[config.mk]
export PLATFORM = ihp-sg13g2
export DESIGN_NAME = stream_downsizer
export DESIGN_NICKNAME = d
export VERILOG_FILES = /design/src/rtl/stream_downsizer_pkg.sv /design/src/rtl/stream_downsizer.sv
export SDC_FILE = /design/constraint.sdc
export NUM_CORES = 1
export LEC_CHECK = 0
export CORE_ASPECT_RATIO = 1.4
export CORE_MARGIN = 20
export CORE_UTILIZATION = 45
export DETAILED_ROUTE_END_ITERATION = 8
export DONT_BUFFER_PORTS = 1
export GPL_ROUTABILITY_DRIVEN = 0
export GPL_TIMING_DRIVEN = 0
export PLACE_DENSITY_LB_ADDON = 0.15
export SKIP_LAST_GASP = 1
export SLEW_MARGIN = 40
export SYNTH_ARGS = -nofsm -noshare
export SYNTH_HDL_FRONTEND = slang
export SYNTH_SLANG_ARGS = --single-unit
[constraint.sdc]
create_clock -name aclk -period 9.25 [get_ports aclk]
set_input_delay 0.925 -clock aclk [delete_from_list [all_inputs] [get_ports aclk]]
set_output_delay 0.925 -clock aclk [all_outputs]
set_load 0.01 [all_outputs]
[src/rtl/stream_downsizer_pkg.sv]
// Shared helpers for the stream width converters: ratio/byte-count
// derivations, keep-mask to last-sub-word index, and prefix-mask test.
package stream_downsizer_pkg;

   // Widest keep mask the helper functions accept (1024-bit data path).
   localparam int KEEP_MAX_W = 128;

   // Number of bytes in a data word of the given bit width.
   function automatic int calc_out_bytes(input int outWidth);
      return outWidth / 8;
   endfunction

   // Number of narrow sub-words carried by one wide beat.
   function automatic int calc_ratio(input int inWidth, input int outWidth);
      return inWidth / outWidth;
   endfunction

   // Index of the last narrow sub-word that carries any valid byte.
   // An all-zero keep still yields index 0 so a bare tlast can be emitted.
   function automatic int keep_to_last_idx(input logic [KEEP_MAX_W-1:0] keep,
                                           input int outBytes);
      int pop;
      pop = 0;
      for (int b = 0; b < KEEP_MAX_W; b++) begin
         if (keep[b]) pop++;
      end
      if (pop == 0) return 0;
      return ((pop + outBytes - 1) / outBytes) - 1;
   endfunction

   // True when the ones in keep are contiguous from bit 0 (or keep is zero).
   function automatic logic is_prefix_mask(input logic [KEEP_MAX_W-1:0] keep);
      return ((keep & (keep + KEEP_MAX_W'(1))) == '0);
   endfunction

endpackage

[src/rtl/stream_downsizer.sv]
// Width down-converter: splits each wide stream beat into narrow sub-words,
// skipping empty trailing sub-words and keeping tlast on the final one.
module stream_downsizer
   import stream_downsizer_pkg::*;
#(
   parameter int IN_WIDTH  = 512,
   parameter int OUT_WIDTH = 64
) (
   input  logic                   aclk,
   input  logic                   aresetn,
   input  logic [IN_WIDTH-1:0]    i_data_tdata,
   input  logic [IN_WIDTH/8-1:0]  i_data_tkeep,
   input  logic                   i_data_tlast,
   input  logic                   i_data_tvalid,
   output logic                   i_data_tready,
   output logic [OUT_WIDTH-1:0]   o_data_tdata,
   output logic [OUT_WIDTH/8-1:0] o_data_tkeep,
   output logic                   o_data_tlast,
   output logic                   o_data_tvalid,
   input  logic                   o_data_tready
);

   localparam int IN_BYTES  = IN_WIDTH / 8;
   localparam int OUT_BYTES = calc_out_bytes(OUT_WIDTH);
   localparam int RATIO     = calc_ratio(IN_WIDTH, OUT_WIDTH);
   localparam int IDX_W     = (RATIO < 2) ? 1 : $clog2(RATIO);

   // Reject parameter sets the sub-word slicing cannot support.
   if ((RATIO < 2) || ((IN_WIDTH % OUT_WIDTH) != 0) || ((OUT_WIDTH % 8) != 0) ||
       (IN_BYTES > KEEP_MAX_W)) begin : g_paramCheck
      $error("stream_downsizer: illegal IN_WIDTH/OUT_WIDTH combination");
   end

   logic [IN_WIDTH-1:0] r_holdData;
   logic [IN_BYTES-1:0] r_holdKeep;
   logic                r_holdLast;
   logic                r_holdValid;
   logic [IDX_W-1:0]    r_idx;
   logic [IDX_W-1:0]    r_lidx;

   logic                w_outFire;
   logic                w_final;
   logic                w_inFire;
   logic                w_dropBeat;
   logic [IDX_W-1:0]    w_nextLidx;

   // Handshake decode and output slicing, driven from the hold registers only.
   always_comb begin
      w_outFire     = r_holdValid && o_data_tready;
      w_final       = (r_idx == r_lidx);
      i_data_tready = !r_holdValid || (w_outFire && w_final);
      w_inFire      = i_data_tvalid && i_data_tready;
      w_dropBeat    = (i_data_tkeep == '0) && !i_data_tlast;
      w_nextLidx    = IDX_W'(keep_to_last_idx(KEEP_MAX_W'(i_data_tkeep), OUT_BYTES));
      o_data_tvalid = r_holdValid;
      o_data_tdata  = r_holdData[32'(r_idx) * OUT_WIDTH +: OUT_WIDTH];
      o_data_tkeep  = r_holdKeep[32'(r_idx) * OUT_BYTES +: OUT_BYTES];
      o_data_tlast  = r_holdLast && w_final;
   end

   // Hold register and sub-word index: reload on input accept, step on output accept.
   // Data/keep are left out of reset; they are qualified by r_holdValid.
   always_ff @(posedge aclk or negedge aresetn) begin
      if (!aresetn) begin
         r_holdValid <= 1'b0;
         r_holdLast  <= 1'b0;
         r_idx       <= '0;
         r_lidx      <= '0;
      end else if (w_inFire) begin
         r_holdData  <= i_data_tdata;
         r_holdKeep  <= i_data_tkeep;
         r_holdLast  <= i_data_tlast;
         r_holdValid <= !w_dropBeat;
         r_idx       <= '0;
         r_lidx      <= w_nextLidx;
      end else if (w_outFire) begin
         if (!w_final) begin
            r_idx <= r_idx + IDX_W'(1);
         end else begin
            r_holdValid <= 1'b0;
         end
      end
   end

   // Upstream must present prefix keep masks; flag anything else in simulation.
   a_prefixKeep: assert property (@(posedge aclk) disable iff (!aresetn)
      i_data_tvalid |-> is_prefix_mask(KEEP_MAX_W'(i_data_tkeep)))
      else $error("stream_downsizer: non-prefix tkeep on input");

endmodule
### After elaboration in Yosys (flattened, before gate mapping)

Index checks and enable logic that the tools add are counted.

| cells by class | value |
|---|---|
| add/subtract/negate cells | 68 |
| mux-type cells | 72 |
| reduce and logical (&&, ||, !) cells | 17 |
| div/mod/pow operators | 0 |
| $lt $le $gt $ge | 0 |
| bitwise gates (word level) | 1 |
| shift-type cells | 2 |
| eq/ne operators | 2 |
| $mul | 0 |

Operator list:

| operator | count |
|---|---|
| adder 32 x 2 -> 32 bit, second input constant | 63 |
| 2-to-1 mux 32 bit | 63 |
| variable part select 512 x 10 -> 64 bit | 1 |
| logical NOT 64 bit | 1 |
| variable part select 64 x 7 -> 8 bit | 1 |
| adder 32 x 5 -> 32 bit, second input constant | 1 |
| logical NOT 32 bit | 1 |
| subtractor 32 x 2 -> 32 bit, second input constant | 1 |
| 2-to-1 mux 3 bit | 4 |
| AND reduction 2 bit | 3 |
| logical AND 1 bit | 5 |
| 2-to-1 mux 1 bit | 5 |
| nonzero test 2 bit | 2 |
| adder 3 x 1 -> 3 bit | 1 |
| adder 3 x 1 -> 3 bit, second input constant | 1 |
| == test 3 bit | 1 |
| logical NOT 1 bit | 3 |
| OR reduction 3 bit | 1 |
| subtractor 3 x 2 -> 3 bit, second input constant | 1 |
| inequality test 2 x 1 -> 1 bit, second input constant | 1 |
| AND 1 bit | 1 |
| logical OR 1 bit | 1 |

| word-level totals | value |
|---|---|
| bits in registers | 584 |
| bits in latches | 0 |
| input bits | 581 |
| word-level logic and storage cells | 168 |
| output and inout bits | 75 |
| memory bits (read-only) | 0 |
| RAM bits | 0 |
| memories | 0 |

### Longest topological paths before layout

Gate-level depths: netlist of run 1.

| depth | value |
|---|---|
| depth after elaboration | 134 |
| mapped depth | 38 |
| mapped depth without buffers | 27 |

### Worst setup path after synthesis of run 1

No wires, ideal clock.

| path | value |
|---|---|
| path kind | input to register |
| from | input port i_data_tkeep[1] |
| to | register r_lidx[1] |
| data arrival time | 5.601 ns |
| slack | 3.522 ns |
| path buffers | 7 |
| setup time | 0.127 ns |
| required time | 9.123 ns |
| stages | 34 |
| cells stage by stage | buf_8 xor2_1 xor2_1 xnor2_1 xnor2_1 buf_8 xnor2_1 xnor2_1 buf_8 a21oi_1 or4_2 xnor2_1 buf_8 xnor2_1 buf_2 mux2_1 a221oi_1 nand2_1 xor2_1 buf_8 xnor2_1 xor2_1 xnor2_1 buf_8 xor2_1 xnor2_1 nor2b_2 a21oi_2 xnor2_1 xnor2_1 a21oi_2 xnor2_1 or3_1 a22oi_1 |

| between the ends | value |
|---|---|
| cells in the longest elaborated chain, start to end | 132 |
| elaborated cells between the ends (all ways) | 134 |
| those cells by class | add/sub: 66; mux: 65; bitwise: 1; reduce/logical: 2 |

Ends and longest elaborated chain:

| element | line | RTL |
|---|---|---|
| start, declared | stream_downsizer.sv:12 | `input logic [IN_WIDTH/8-1:0] i_data_tkeep,` |
| 2-to-1 mux 32 bit (*) | stream_downsizer_pkg.sv:25 | `if (keep[b]) pop++;` |
| adder 32 x 2 -> 32 bit | stream_downsizer_pkg.sv:25 |  |
| 2-to-1 mux 32 bit (*) | stream_downsizer_pkg.sv:25 |  |
| adder 32 x 2 -> 32 bit | stream_downsizer_pkg.sv:25 |  |
| 2-to-1 mux 32 bit (*) | stream_downsizer_pkg.sv:25 |  |
| adder 32 x 2 -> 32 bit | stream_downsizer_pkg.sv:25 |  |
| 2-to-1 mux 32 bit (*) | stream_downsizer_pkg.sv:25 |  |
| adder 32 x 2 -> 32 bit | stream_downsizer_pkg.sv:25 |  |
| (+116 left out) | - |  |
| 2-to-1 mux 32 bit (*) | stream_downsizer_pkg.sv:25 |  |
| adder 32 x 5 -> 32 bit | stream_downsizer_pkg.sv:28 | `return ((pop + outBytes - 1) / outBytes) - 1;` |
| subtractor 32 x 2 -> 32 bit | stream_downsizer_pkg.sv:28 |  |
| OR reduction 3 bit (no source line) | - |  |
| AND 1 bit (no source line) | - |  |
| adder 3 x 1 -> 3 bit (no source line) | - |  |
| subtractor 3 x 2 -> 3 bit | stream_downsizer_pkg.sv:28 |  |
| 2-to-1 mux 3 bit (*) | stream_downsizer_pkg.sv:28 |  |
| end signal, assigned | stream_downsizer.sv:75 | `r_lidx <= w_nextLidx;` |
| end, declared | stream_downsizer.sv:39 | `logic [IDX_W-1:0] r_lidx;` |

Every way passes the cells marked *; elsewhere a longest branch is shown, timed or not.
A chain may end at the register's enable or synchronous reset.

==> results of run 1 <==
-- metal layers --
layer,vias to the layer above,track usage (%),wire length (microns)
Metal5,-,0,74
Metal4,8,0.387,4800
Metal3,710,20.1,71800
Metal2,11000,30.9,84100
Metal1,11500,-,-
-- cells in the final DEF (no fill, tap or decap), drive strengths merged --
| cell | n |
|---|---|
| a21o | 18 |
| a21oi | 82 |
| a221oi | 12 |
| a22oi | 25 |
| and2 | 50 |
| and3 | 18 |
| and4 | 12 |
| buf | 534 |
| dfrbpq | 584 |
| inv | 29 |
| mux2 | 678 |
| mux4 | 144 |
| nand2 | 113 |
| nand2b | 26 |
| nand3 | 69 |
| nand3b | 12 |
| nand4 | 26 |
| nor2 | 84 |
| nor2b | 18 |
| nor3 | 55 |
| nor4 | 26 |
| o21ai | 97 |
| or2 | 36 |
| or3 | 11 |
| or4 | 7 |
| tiehi | 576 |
| xnor2 | 137 |
| xor2 | 57 |
-- per-stage QoR --
| step | utilization [%] | setup WS [ns] |
|---|---|---|
| after floorplan | - | 3.52 |
| after global placement | 48.8 | 2.55 |
| after detailed placement | 49.7 | 2.05 |
| after CTS | 53.1 | 2.43 |
| after global routing | 53.1 | 1.88 |
| final | 53.1 | 2.32 |
-- worst max-delay path: cells and delay by family --
family | cells | cell delay, ns
AO/OA/AOI/OAI | 4 | 0.42
XOR/XNOR | 17 | 3.58
buffers and inverters | 10 | 1.31
AND/OR/NAND/NOR | 5 | 0.90
-- cell usage after synthesis, drive strengths merged --
cell,count,area (sq um)
mux2,678,12300
dfrbpq,584,28600
buf,282,2220
mux4,144,5490
xnor2,137,1990
nand2,113,820
o21ai,97,880
nor2,84,610
a21oi,82,766
nand3,69,626
xor2,57,827
nor3,55,499
and2,50,454
or2,36,327
inv,29,158
nand2b,26,236
nand4,26,283
nor4,26,305
a22oi,25,271
a21o,18,229
and3,18,229
nor2b,18,167
a221oi,12,174
and4,12,174
nand3b,12,152
or3,11,140
or4,7,103
tiehi,1,7.26
-- kinds of logic (layout without fill, tap and decap cells) --
logic type / count (synthesis) / in the layout / synth area share, %
muxes: 822 / 822 / 30.1
DFF: 584 / 584 / 48.5
and+or+nand+nor: 563 / 563 / 8.68
buffers and inverters: 311 / 563 / 4.03
AOI/OAI and AO/OA: 234 / 234 / 3.93
xor gates and xnor gates: 194 / 194 / 4.77
other: 1 / 576 / 0.0123
-- layout make-up --
| cell class | instances | area, sq um | share of cell area, % |
|---|---|---|---|
| Timing Repair Buffer | 155 | 1120 | 1.64 |
| Multi-Input combinational cell | 1813 | 28000 | 40.8 |
| Inverter | 29 | 158 | 0.230 |
| Buffer | 282 | 2220 | 3.24 |
| Tie cell | 576 | 4180 | 6.08 |
| Sequential cell | 584 | 28600 | 41.6 |
| Clock buffer | 97 | 4400 | 6.40 |
-- worst paths after layout --
path / end / cells after the start
setup / recovery: o_data_tvalid$_DFFE_PN0P_ / 36
hold / removal: r_holdKeep[39]$_DFFE_PP_ / 2
setup reg to reg: r_holdData[253]$_DFFE_PP_ / 14
hold reg to reg: r_holdKeep[39]$_DFFE_PP_ / 2
max in group asynchronous: r_lidx[2]$_DFFE_PN0P_ / 0
min in group asynchronous: r_holdLast$_DFFE_PN0P_ / 0
-- registers in the layout, indices dropped and copies added (netlist names) --
signal,flops
o_data_tvalid,1
r_lidx,3
r_idx,3
r_holdLast,1
r_holdData,512
r_holdKeep,64
==> metrics, run 1 <==
hold crit path type=flop to flop; initial core utilization=45.6%; buffers added on ports=0; # rows=112; Routed WL=161 mm; Worst Path Arrival=7.14 ns; internal reg-to-reg setup slack=6.32 ns; GRT Residual Overflow=0; Num CTS Buffers=90; Die ar.=0.162 sq mm; GRT Total Usage=12.6%; Syn Area/Cell=21.8 sq um; Setup crit start=i_data_tkeep[1]; Max Cap Viol=0; run status=complete, but fails checks; WL/cell=45.4 microns; crit path kind=input pin to flop; H-Tree Depth=4; detailed-route DRC error count=0; DRT antenna net count=0; hpwl dp=135 mm; CP Max Fanout=8; Syn Inst Count=2,709; hold_buf cts=0; clk root buf=buf_16; post-route cell area=0.0687 sq mm; sequential fraction of the synthesis area=48.5%; num ports=656; Least-Margin Pin Slew=0.525 ns; fin cells=3,536; Clock transition at path regs=0.02 ns; placed cells=3,438; clk_skew=0.0222 ns; Setup crit end kind=flop; largest net degree at the start of global routing=17; Core ar.=0.129 sq mm; Skew-Pair Late Insertion Delay=0.35 ns; CTS sink cnt=584; Syn. warnings=3; most frequent CP cell=xnor2_1; RR Startpoint=r_idx[0]$_DFFE_PN0P_; Final Hold Slack=0.288 ns; CTS Buffer Depth=3; fin. max-slew vios=0; vias per std cell=6.55; vias in the first global route=23,600; placed instance area=0.0643 sq mm; max-fanout violation count=1; initial antenna violation count=0; delay of the slowest cell on the worst path=0.33 ns; final setup fails=0; Final TNS setup=0 ns; #FFs+latches synth=584; post_cts resized=0; postcts setup bufs=0; fin crit share=75.0%; Fin. Hold Viols=0; layout filler cell count=6,826; Max Freq=144 MHz; synthesis-to-layout area growth=16.4%; router iterations before antenna repair=5; Hold Startpoint=r_holdKeep[39]$_DFFE_PP_; vias=23,200; Ant. Diodes=0; RSZ-0062 raised after global routing=false; failing checks=fanout limit; Synth cell types=35; Slew headroom=79.1%; Tapcells=0; slowest stage cell, crit path=xor2_1; Final nets=4,112; CTS tree=done; first-pass GRT wire length=220 mm; synthesized cell area=0.0590 sq mm; WP data required=9.46 ns; layout cell share with drive strength beyond 1=3.82%; Tmin final=6.93 ns; 1st-iter DRT viols=1,439; Die H=469 microns; CP startpoint kind=input pin; Die X-Extent=346 microns
Power of run 1 is not shown: default switching activity piles up to over one toggle a cycle in this logic, so the estimate is an artifact.
==> inputs of run 2 (changes only) <==
==> constraint.sdc (replaced) <==
create_clock -name aclk -period 6.26 [get_ports aclk]
set_input_delay 0.626 -clock aclk [delete_from_list [all_inputs] [get_ports aclk]]
set_output_delay 0.626 -clock aclk [all_outputs]
set_load 0.01 [all_outputs]
==> metrics, run 2 (synthesis results as in run 1) <==
slowest stage cell, crit path=xor2_1; Tmin final=5.93 ns; 1st-iter DRT viols=1,474 (+2.4%); layout cell share with drive strength beyond 1=4.29% (+0.48 points); Max Freq=169 MHz; Metal3 wire length=71.9 mm (+0.19%); fin crit share=94.8%; # rows=112 (unchanged); failing checks=fanout limit; synthesis-to-layout area growth=16.9%; vias=23,300 (+0.51%); clk root buf=buf_16; WL/cell=45.2 microns (-0.51%); CP startpoint kind=input pin; Metal2 wire length=84.3 mm (+0.30%); GRT Residual Overflow=0 (unchanged); detailed-route DRC error count=0 (unchanged); Least-Margin Pin Slew=0.527 ns (+0.00234 ns); initial core utilization=45.6% (unchanged); vias in the first global route=23,600 (+0.034%); Clock transition at path regs=0.02 ns (about the same); Largest Register=r_holdData; crit path kind=input pin to flop; Final nets=4,140 (+0.68%); num ports=656 (unchanged); RSZ-0062 raised after global routing=true; biggest regs=r_holdData x512, r_holdKeep x64; CTS Buffer Depth=3 (unchanged); CP Max Fanout=8 (unchanged); first-pass GRT wire length=220 mm (about the same); WP data required=6.47 ns (-2.99 ns); RR Startpoint=r_idx[0]$_DFFE_PN0P_; final setup fails=0 (unchanged); Ant. Diodes=0 (unchanged); hold crit path type=flop to flop; R2R depth=14 (unchanged); max-fanout violation count=1 (unchanged); GRT Total Usage=12.6% (about the same); CTS tree=done; Final TNS setup=0 ns (unchanged); CTS sink cnt=584 (unchanged); fin. max-slew vios=0 (unchanged); Fin. Hold Viols=0 (unchanged); internal reg-to-reg setup slack=3.35 ns (-2.97 ns); placed instance area=0.0643 sq mm (unchanged); delay of the slowest cell on the worst path=0.21 ns (-0.12 ns); max reg flops=512 (unchanged); Hold Crit Depth=2 (unchanged); vias per std cell=6.53 (-0.28%); Skew-Pair Late Insertion Delay=0.35 ns (about the same); buffers added on ports=0 (unchanged); Core ar.=0.129 sq mm (unchanged); Worst setup endpoint=o_data_tvalid$_DFFE_PN0P_; DRT antenna net count=0 (unchanged); router iterations before antenna repair=5 (unchanged); Die X-Extent=346 microns (unchanged); post-route cell area=0.0690 sq mm (+0.40%); hpwl dp=135 mm (unchanged); Setup crit start=i_data_tkeep[1]; run status=complete, but fails checks; Die ar.=0.162 sq mm (unchanged); Worst Path Arrival=6.14 ns (-1.00 ns); DR WL Metal4=4.89 mm (+1.9%); Slew headroom=79.0% (-0.093 points); Die H=469 microns (unchanged); Num CTS Buffers=90 (unchanged); Routed WL=161 mm (+0.28%); Tapcells=0 (unchanged); commonest non-fill, non-tap cell in the layout=mux2_1; Max Cap Viol=0 (unchanged); most frequent CP cell=xor2_1; initial antenna violation count=0 (unchanged); largest net degree at the start of global routing=17 (unchanged); reg2reg end=r_holdData[253]$_DFFE_PP_; H-Tree Depth=4 (unchanged); most frequent cells in the layout=mux2_1 (678), dfrbpq_1 (584), tiehi (576), buf_1 (420), mux4_1 (144); clk_skew=0.0218 ns (-0.000456 ns); Setup crit end kind=flop
==> run 2: cell types whose count changed in the layout (fill, tap and decap cells not counted), sizes merged <==
| cell | delta |
|---|---|
| buf | +28 |
==> run 2: through the flow <==
| stage | hold slack (ns) | utilization [%] | instances | worst slack, ns |
|---|---|---|---|---|
| global route | 0.257 | 53.3 | 3564 | -0.0429 |
| finish | 0.286 | 53.3 | 3564 | 0.325 |
| global placement | 0.273 | 48.8 | 3284 | -0.137 |
| CTS | 0.284 | 53.1 | 3539 | 0.0195 |
| floorplan | 0.262 | - | 3284 | 0.831 |
| detailed placement | 0.277 | 49.7 | 3438 | -0.645 |
==> run 2: area by class of cell <==
class	instances	area, sq um
Fill cell	6822	60400
Sequential cell	584	28600
Multi-Input combinational cell	1813	28100
Clock buffer	97	4400
Tie cell	576	4180
Buffer	282	2230
Timing Repair Buffer	183	1370
Inverter	29	158
==> run 2: layer usage <==
metal	vias to the layer above	track usage [%]	share of wire, %
Metal5	-	0	0.025
Metal4	11	0.387	3.0
Metal3	713	20.1	45
Metal2	11000	30.9	52
Metal1	11500	-	-
==> run 2: worst min path at each step <==
stage,slack [ns],startpoint,end
2_1_floorplan,0.26,r_holdKeep[38]$_DFFE_PP_,r_holdKeep[38]$_DFFE_PP_
3_3_place_gp,0.27,r_holdKeep[24]$_DFFE_PP_,r_holdKeep[24]$_DFFE_PP_
3_5_place_dp,0.28,r_holdKeep[23]$_DFFE_PP_,r_holdKeep[23]$_DFFE_PP_
4_1_cts,0.28,r_holdKeep[23]$_DFFE_PP_,r_holdKeep[23]$_DFFE_PP_
5_1_grt,0.26,i_data_tdata[94],r_holdData[94]$_DFFE_PP_
6_report,0.29,r_holdKeep[39]$_DFFE_PP_,r_holdKeep[39]$_DFFE_PP_
==> run 2: repair_timing <==
item / CTS / global route
pin swaps: 3 / 19
endpoints found under the hold margin: 0 / 0
gates resized for setup: 0 / 9
hold buffers: 0 / 0
setup endpoints to repair: 4 / 4
setup buffers: 4 / 24
==> run 2: critical path, delay by kind of cell <==
| family | cells | cell delay, ns |
|---|---|---|
| compound gates | 7 | 0.72 |
| simple gates | 7 | 1.09 |
| buf+inv | 14 | 1.63 |
| mux | 2 | 0.39 |
| xor+xnor | 11 | 1.64 |
Power of run 2 is left out for the same reason.
==> inputs of run 3 (changes only) <==
--- a/config.mk
+++ b/config.mk
@@ -5,9 +5,11 @@
 export SDC_FILE = /design/constraint.sdc
 export NUM_CORES = 1
 export LEC_CHECK = 0
+export ABC_AREA = 1
 export CORE_ASPECT_RATIO = 1.4
 export CORE_MARGIN = 20
 export CORE_UTILIZATION = 45
+export CTS_CLUSTER_SIZE = 7
 export DETAILED_ROUTE_END_ITERATION = 8
 export DONT_BUFFER_PORTS = 1
 export GPL_ROUTABILITY_DRIVEN = 0
==> metrics, run 3 <==
internal reg-to-reg setup slack=2.66 ns (-0.69 ns); Largest Register=r_holdData; CP startpoint kind=input pin; hpwl dp=168 mm (+24%); commonest non-fill, non-tap cell in the layout=buf_1; run status=complete, but fails checks; Ant. Diodes=0 (unchanged); Synth cell types=34 (-2.9%); max reg flops=512 (unchanged); Hold Crit Depth=2 (unchanged); Routed WL=202 mm (+25%); largest net degree at the start of global routing=17 (unchanged); initial antenna violation count=2 (+2); Core ar.=0.127 sq mm (-1.7%); CP Max Fanout=4 (-4); most frequent cells in the layout=buf_1 (681), o21ai_1 (587), dfrbpq_1 (584), tiehi (576), nand2_1 (573); Setup crit end kind=flop; Die H=465 microns (-0.76%); synthesis-to-layout area growth=22.6%; first-pass GRT wire length=267 mm (+21%); crit path kind=input pin to flop; Setup crit start=i_data_tkeep[1]; vias in the first global route=28,600 (+21%); RR Startpoint=r_idx[2]$_DFFE_PN0P_; # rows=111 (-0.89%); GRT Total Usage=16.0% (+3.4 points); Num CTS Buffers=101 (+12%); GRT Residual Overflow=0 (unchanged); WHS Endpoint=r_holdData[415]$_DFFE_PP_; Tmin final=10.57 ns (+4.64 ns); Least-Margin Pin Slew=0.556 ns (+0.0284 ns); clk root buf=buf_16; WL/cell=40.3 microns (-11%); hold_buf cts=0 (unchanged); Slew headroom=77.8% (-1.1 points); count leader, synth=nand2_1; layout cell share with drive strength beyond 1=7.79% (+3.5 points); Simple-Gate Fraction of Synth Area=18.0% (+9.3 points); WP data required=6.48 ns (about the same); main combinational cell family by area after synthesis=simple AND/OR/NAND/NOR gates; most frequent CP cell=buf_1; Syn Area/Cell=15.1 sq um (-31%); fin crit share=169% (+74 points); critical path's top delay family=buffers and inverters; max-fanout violation count=1 (unchanged); hold crit path type=flop to flop; mux contribution to synthesized area=7.22% (-23 points); Hold Startpoint=r_holdData[415]$_DFFE_PP_; Die ar.=0.160 sq mm (-1.5%); router iterations before antenna repair=5 (unchanged); Syn Inst Count=3,843 (+42%); Final TNS setup=-16.97 ns (-16.97 ns); placed instance area=0.0637 sq mm (-0.96%); post-synthesis xor/xnor area fraction=1.72% (-3.0 points); leading area contributor after synthesis=dfrbpq_1; 1st-iter DRT viols=2,297 (+56%); top post-synthesis cells by area=dfrbpq_1 (49%), o21ai_1 (9.2%), nand2_1 (8.2%), mux2_1 (7.2%), a21oi_1 (5.8%); layout filler cell count=7,145 (+4.7%); initial core utilization=45.6% (about the same); Fin. Hold Viols=0 (unchanged); sequential fraction of the synthesis area=49.3% (+0.81 points); Util after Layout=56.0% (+2.6 points); Max Cap Viol=0 (unchanged); Multi-input gate area=0.0249 sq mm (-11%); compound-gate portion of the synthesized area=15.2% (+11 points); synthesized cell area=0.0581 sq mm (-1.7%); buffers added on ports=0 (unchanged); top cell type's share of synthesized area=49.3% (+0.81 points); worst setup margin=-4.31 ns (-4.64 ns); H-Tree Depth=4 (unchanged); #FFs+latches synth=584 (unchanged); delay of the slowest cell on the worst path=0.19 ns (-0.02 ns); ys flop type=dfrbpq_1; Reg area=0.0286 sq mm (unchanged); Final nets=5,579 (+35%); Skew-Pair Late Insertion Delay=0.36 ns (about the same); slowest stage cell, crit path=xor2_1; biggest regs=r_holdData x512, r_holdKeep x64; Tapcells=0 (unchanged); CTS sink cnt=584 (unchanged); num ports=656 (unchanged); Clock transition at path regs=0.02 ns (about the same); CTS Buffer Depth=3 (unchanged); DRT antenna net count=0 (unchanged); detailed-route DRC error count=0 (unchanged); Worst Path Arrival=10.80 ns (+4.66 ns); final setup fails=4 (+4); Syn. warnings=3 (unchanged); R2R depth=15 (+1); CTS tree=done; reg2reg end=r_holdData[388]$_DFFE_PP_; fin. max-slew vios=0 (unchanged); vias per std cell=6.02 (-7.8%); Max Freq=94.6 MHz (-44%); failing checks=fanout limit, setup timing; commonest cells in the netlist=nand2_1 (657), o21ai_1 (587), dfrbpq_1 (584); RSZ-0062 raised after global routing=true; Buf+Inv Stages, Crit Path=68 (+54); clk_skew=0.0248 ns (+0.00308 ns); vias=30,200 (+30%); Die X-Extent=344 microns (-0.74%); post-route cell area=0.0712 sq mm (+3.2%)
[run 3: tightest hold or removal path: cells and delay by family (launching register included)]
| family | cells | cell delay, ns |
|---|---|---|
| compound gates | 1 | 0.06 |
| flops | 1 | 0.16 |
| buf+inv | 1 | 0.04 |
[run 3: what timing repair did]
item,4_1_cts,5_1_grt
resized for setup,17,94
cloned,0,0
endpoints found under the setup margin,4,4
setup buffers,207,99
pin swaps,85,197
[run 3: through the flow]
step | worst slack [ns] | std cells | hold WS [ns]
2_1_floorplan | -3.50 | 4418 | 0.275
5_1_grt | -5.21 | 5009 | 0.214
3_3_place_gp | -4.62 | 4418 | 0.290
3_5_place_dp | -4.78 | 4614 | 0.292
6_report | -4.31 | 5009 | 0.297
4_1_cts | -3.92 | 4933 | 0.270
[run 3: cell type report]
type	instances	area share, %
plain buffers	241	3.01
clock buffers	113	7.20
flip-flops and latches	584	40.2
repair buffers	486	5.02
tie cells	576	5.87
clock inverters	1	0.0153
multi-input cells	2526	35.0
inverters	482	3.77
[run 3: worst max path at each step]
stage	end	slack (ns)	cells past startpoint
global placement	r_lidx[2]$_DFFE_PN0P_	-4.62	107
global route	r_lidx[2]$_DFFE_PN0P_	-5.21	125
CTS	r_lidx[2]$_DFFE_PN0P_	-3.92	131
floorplan	r_lidx[2]$_DFFE_PN0P_	-3.50	109
detailed placement	r_lidx[2]$_DFFE_PN0P_	-4.78	109
finish	r_lidx[2]$_DFFE_PN0P_	-4.31	124
[run 3: logic make-up after synthesis]
logic type / count (synthesis)
mux: 231
simple gates: 1256
xor+xnor: 69
other cells: 1
compound gates: 970
flops: 584
buf+inv: 732
[run 3: routing by layer]
| metal | track usage [%] | up-vias | routed length (microns) |
|---|---|---|---|
| Metal1 | - | 14800 | - |
| Metal2 | 37.7 | 14000 | 95500 |
| Metal3 | 25.9 | 1353 | 91500 |
| Metal4 | 1.43 | 24 | 14900 |
| Metal5 | 0 | - | 125 |
Power of run 3 is left out for the same reason.
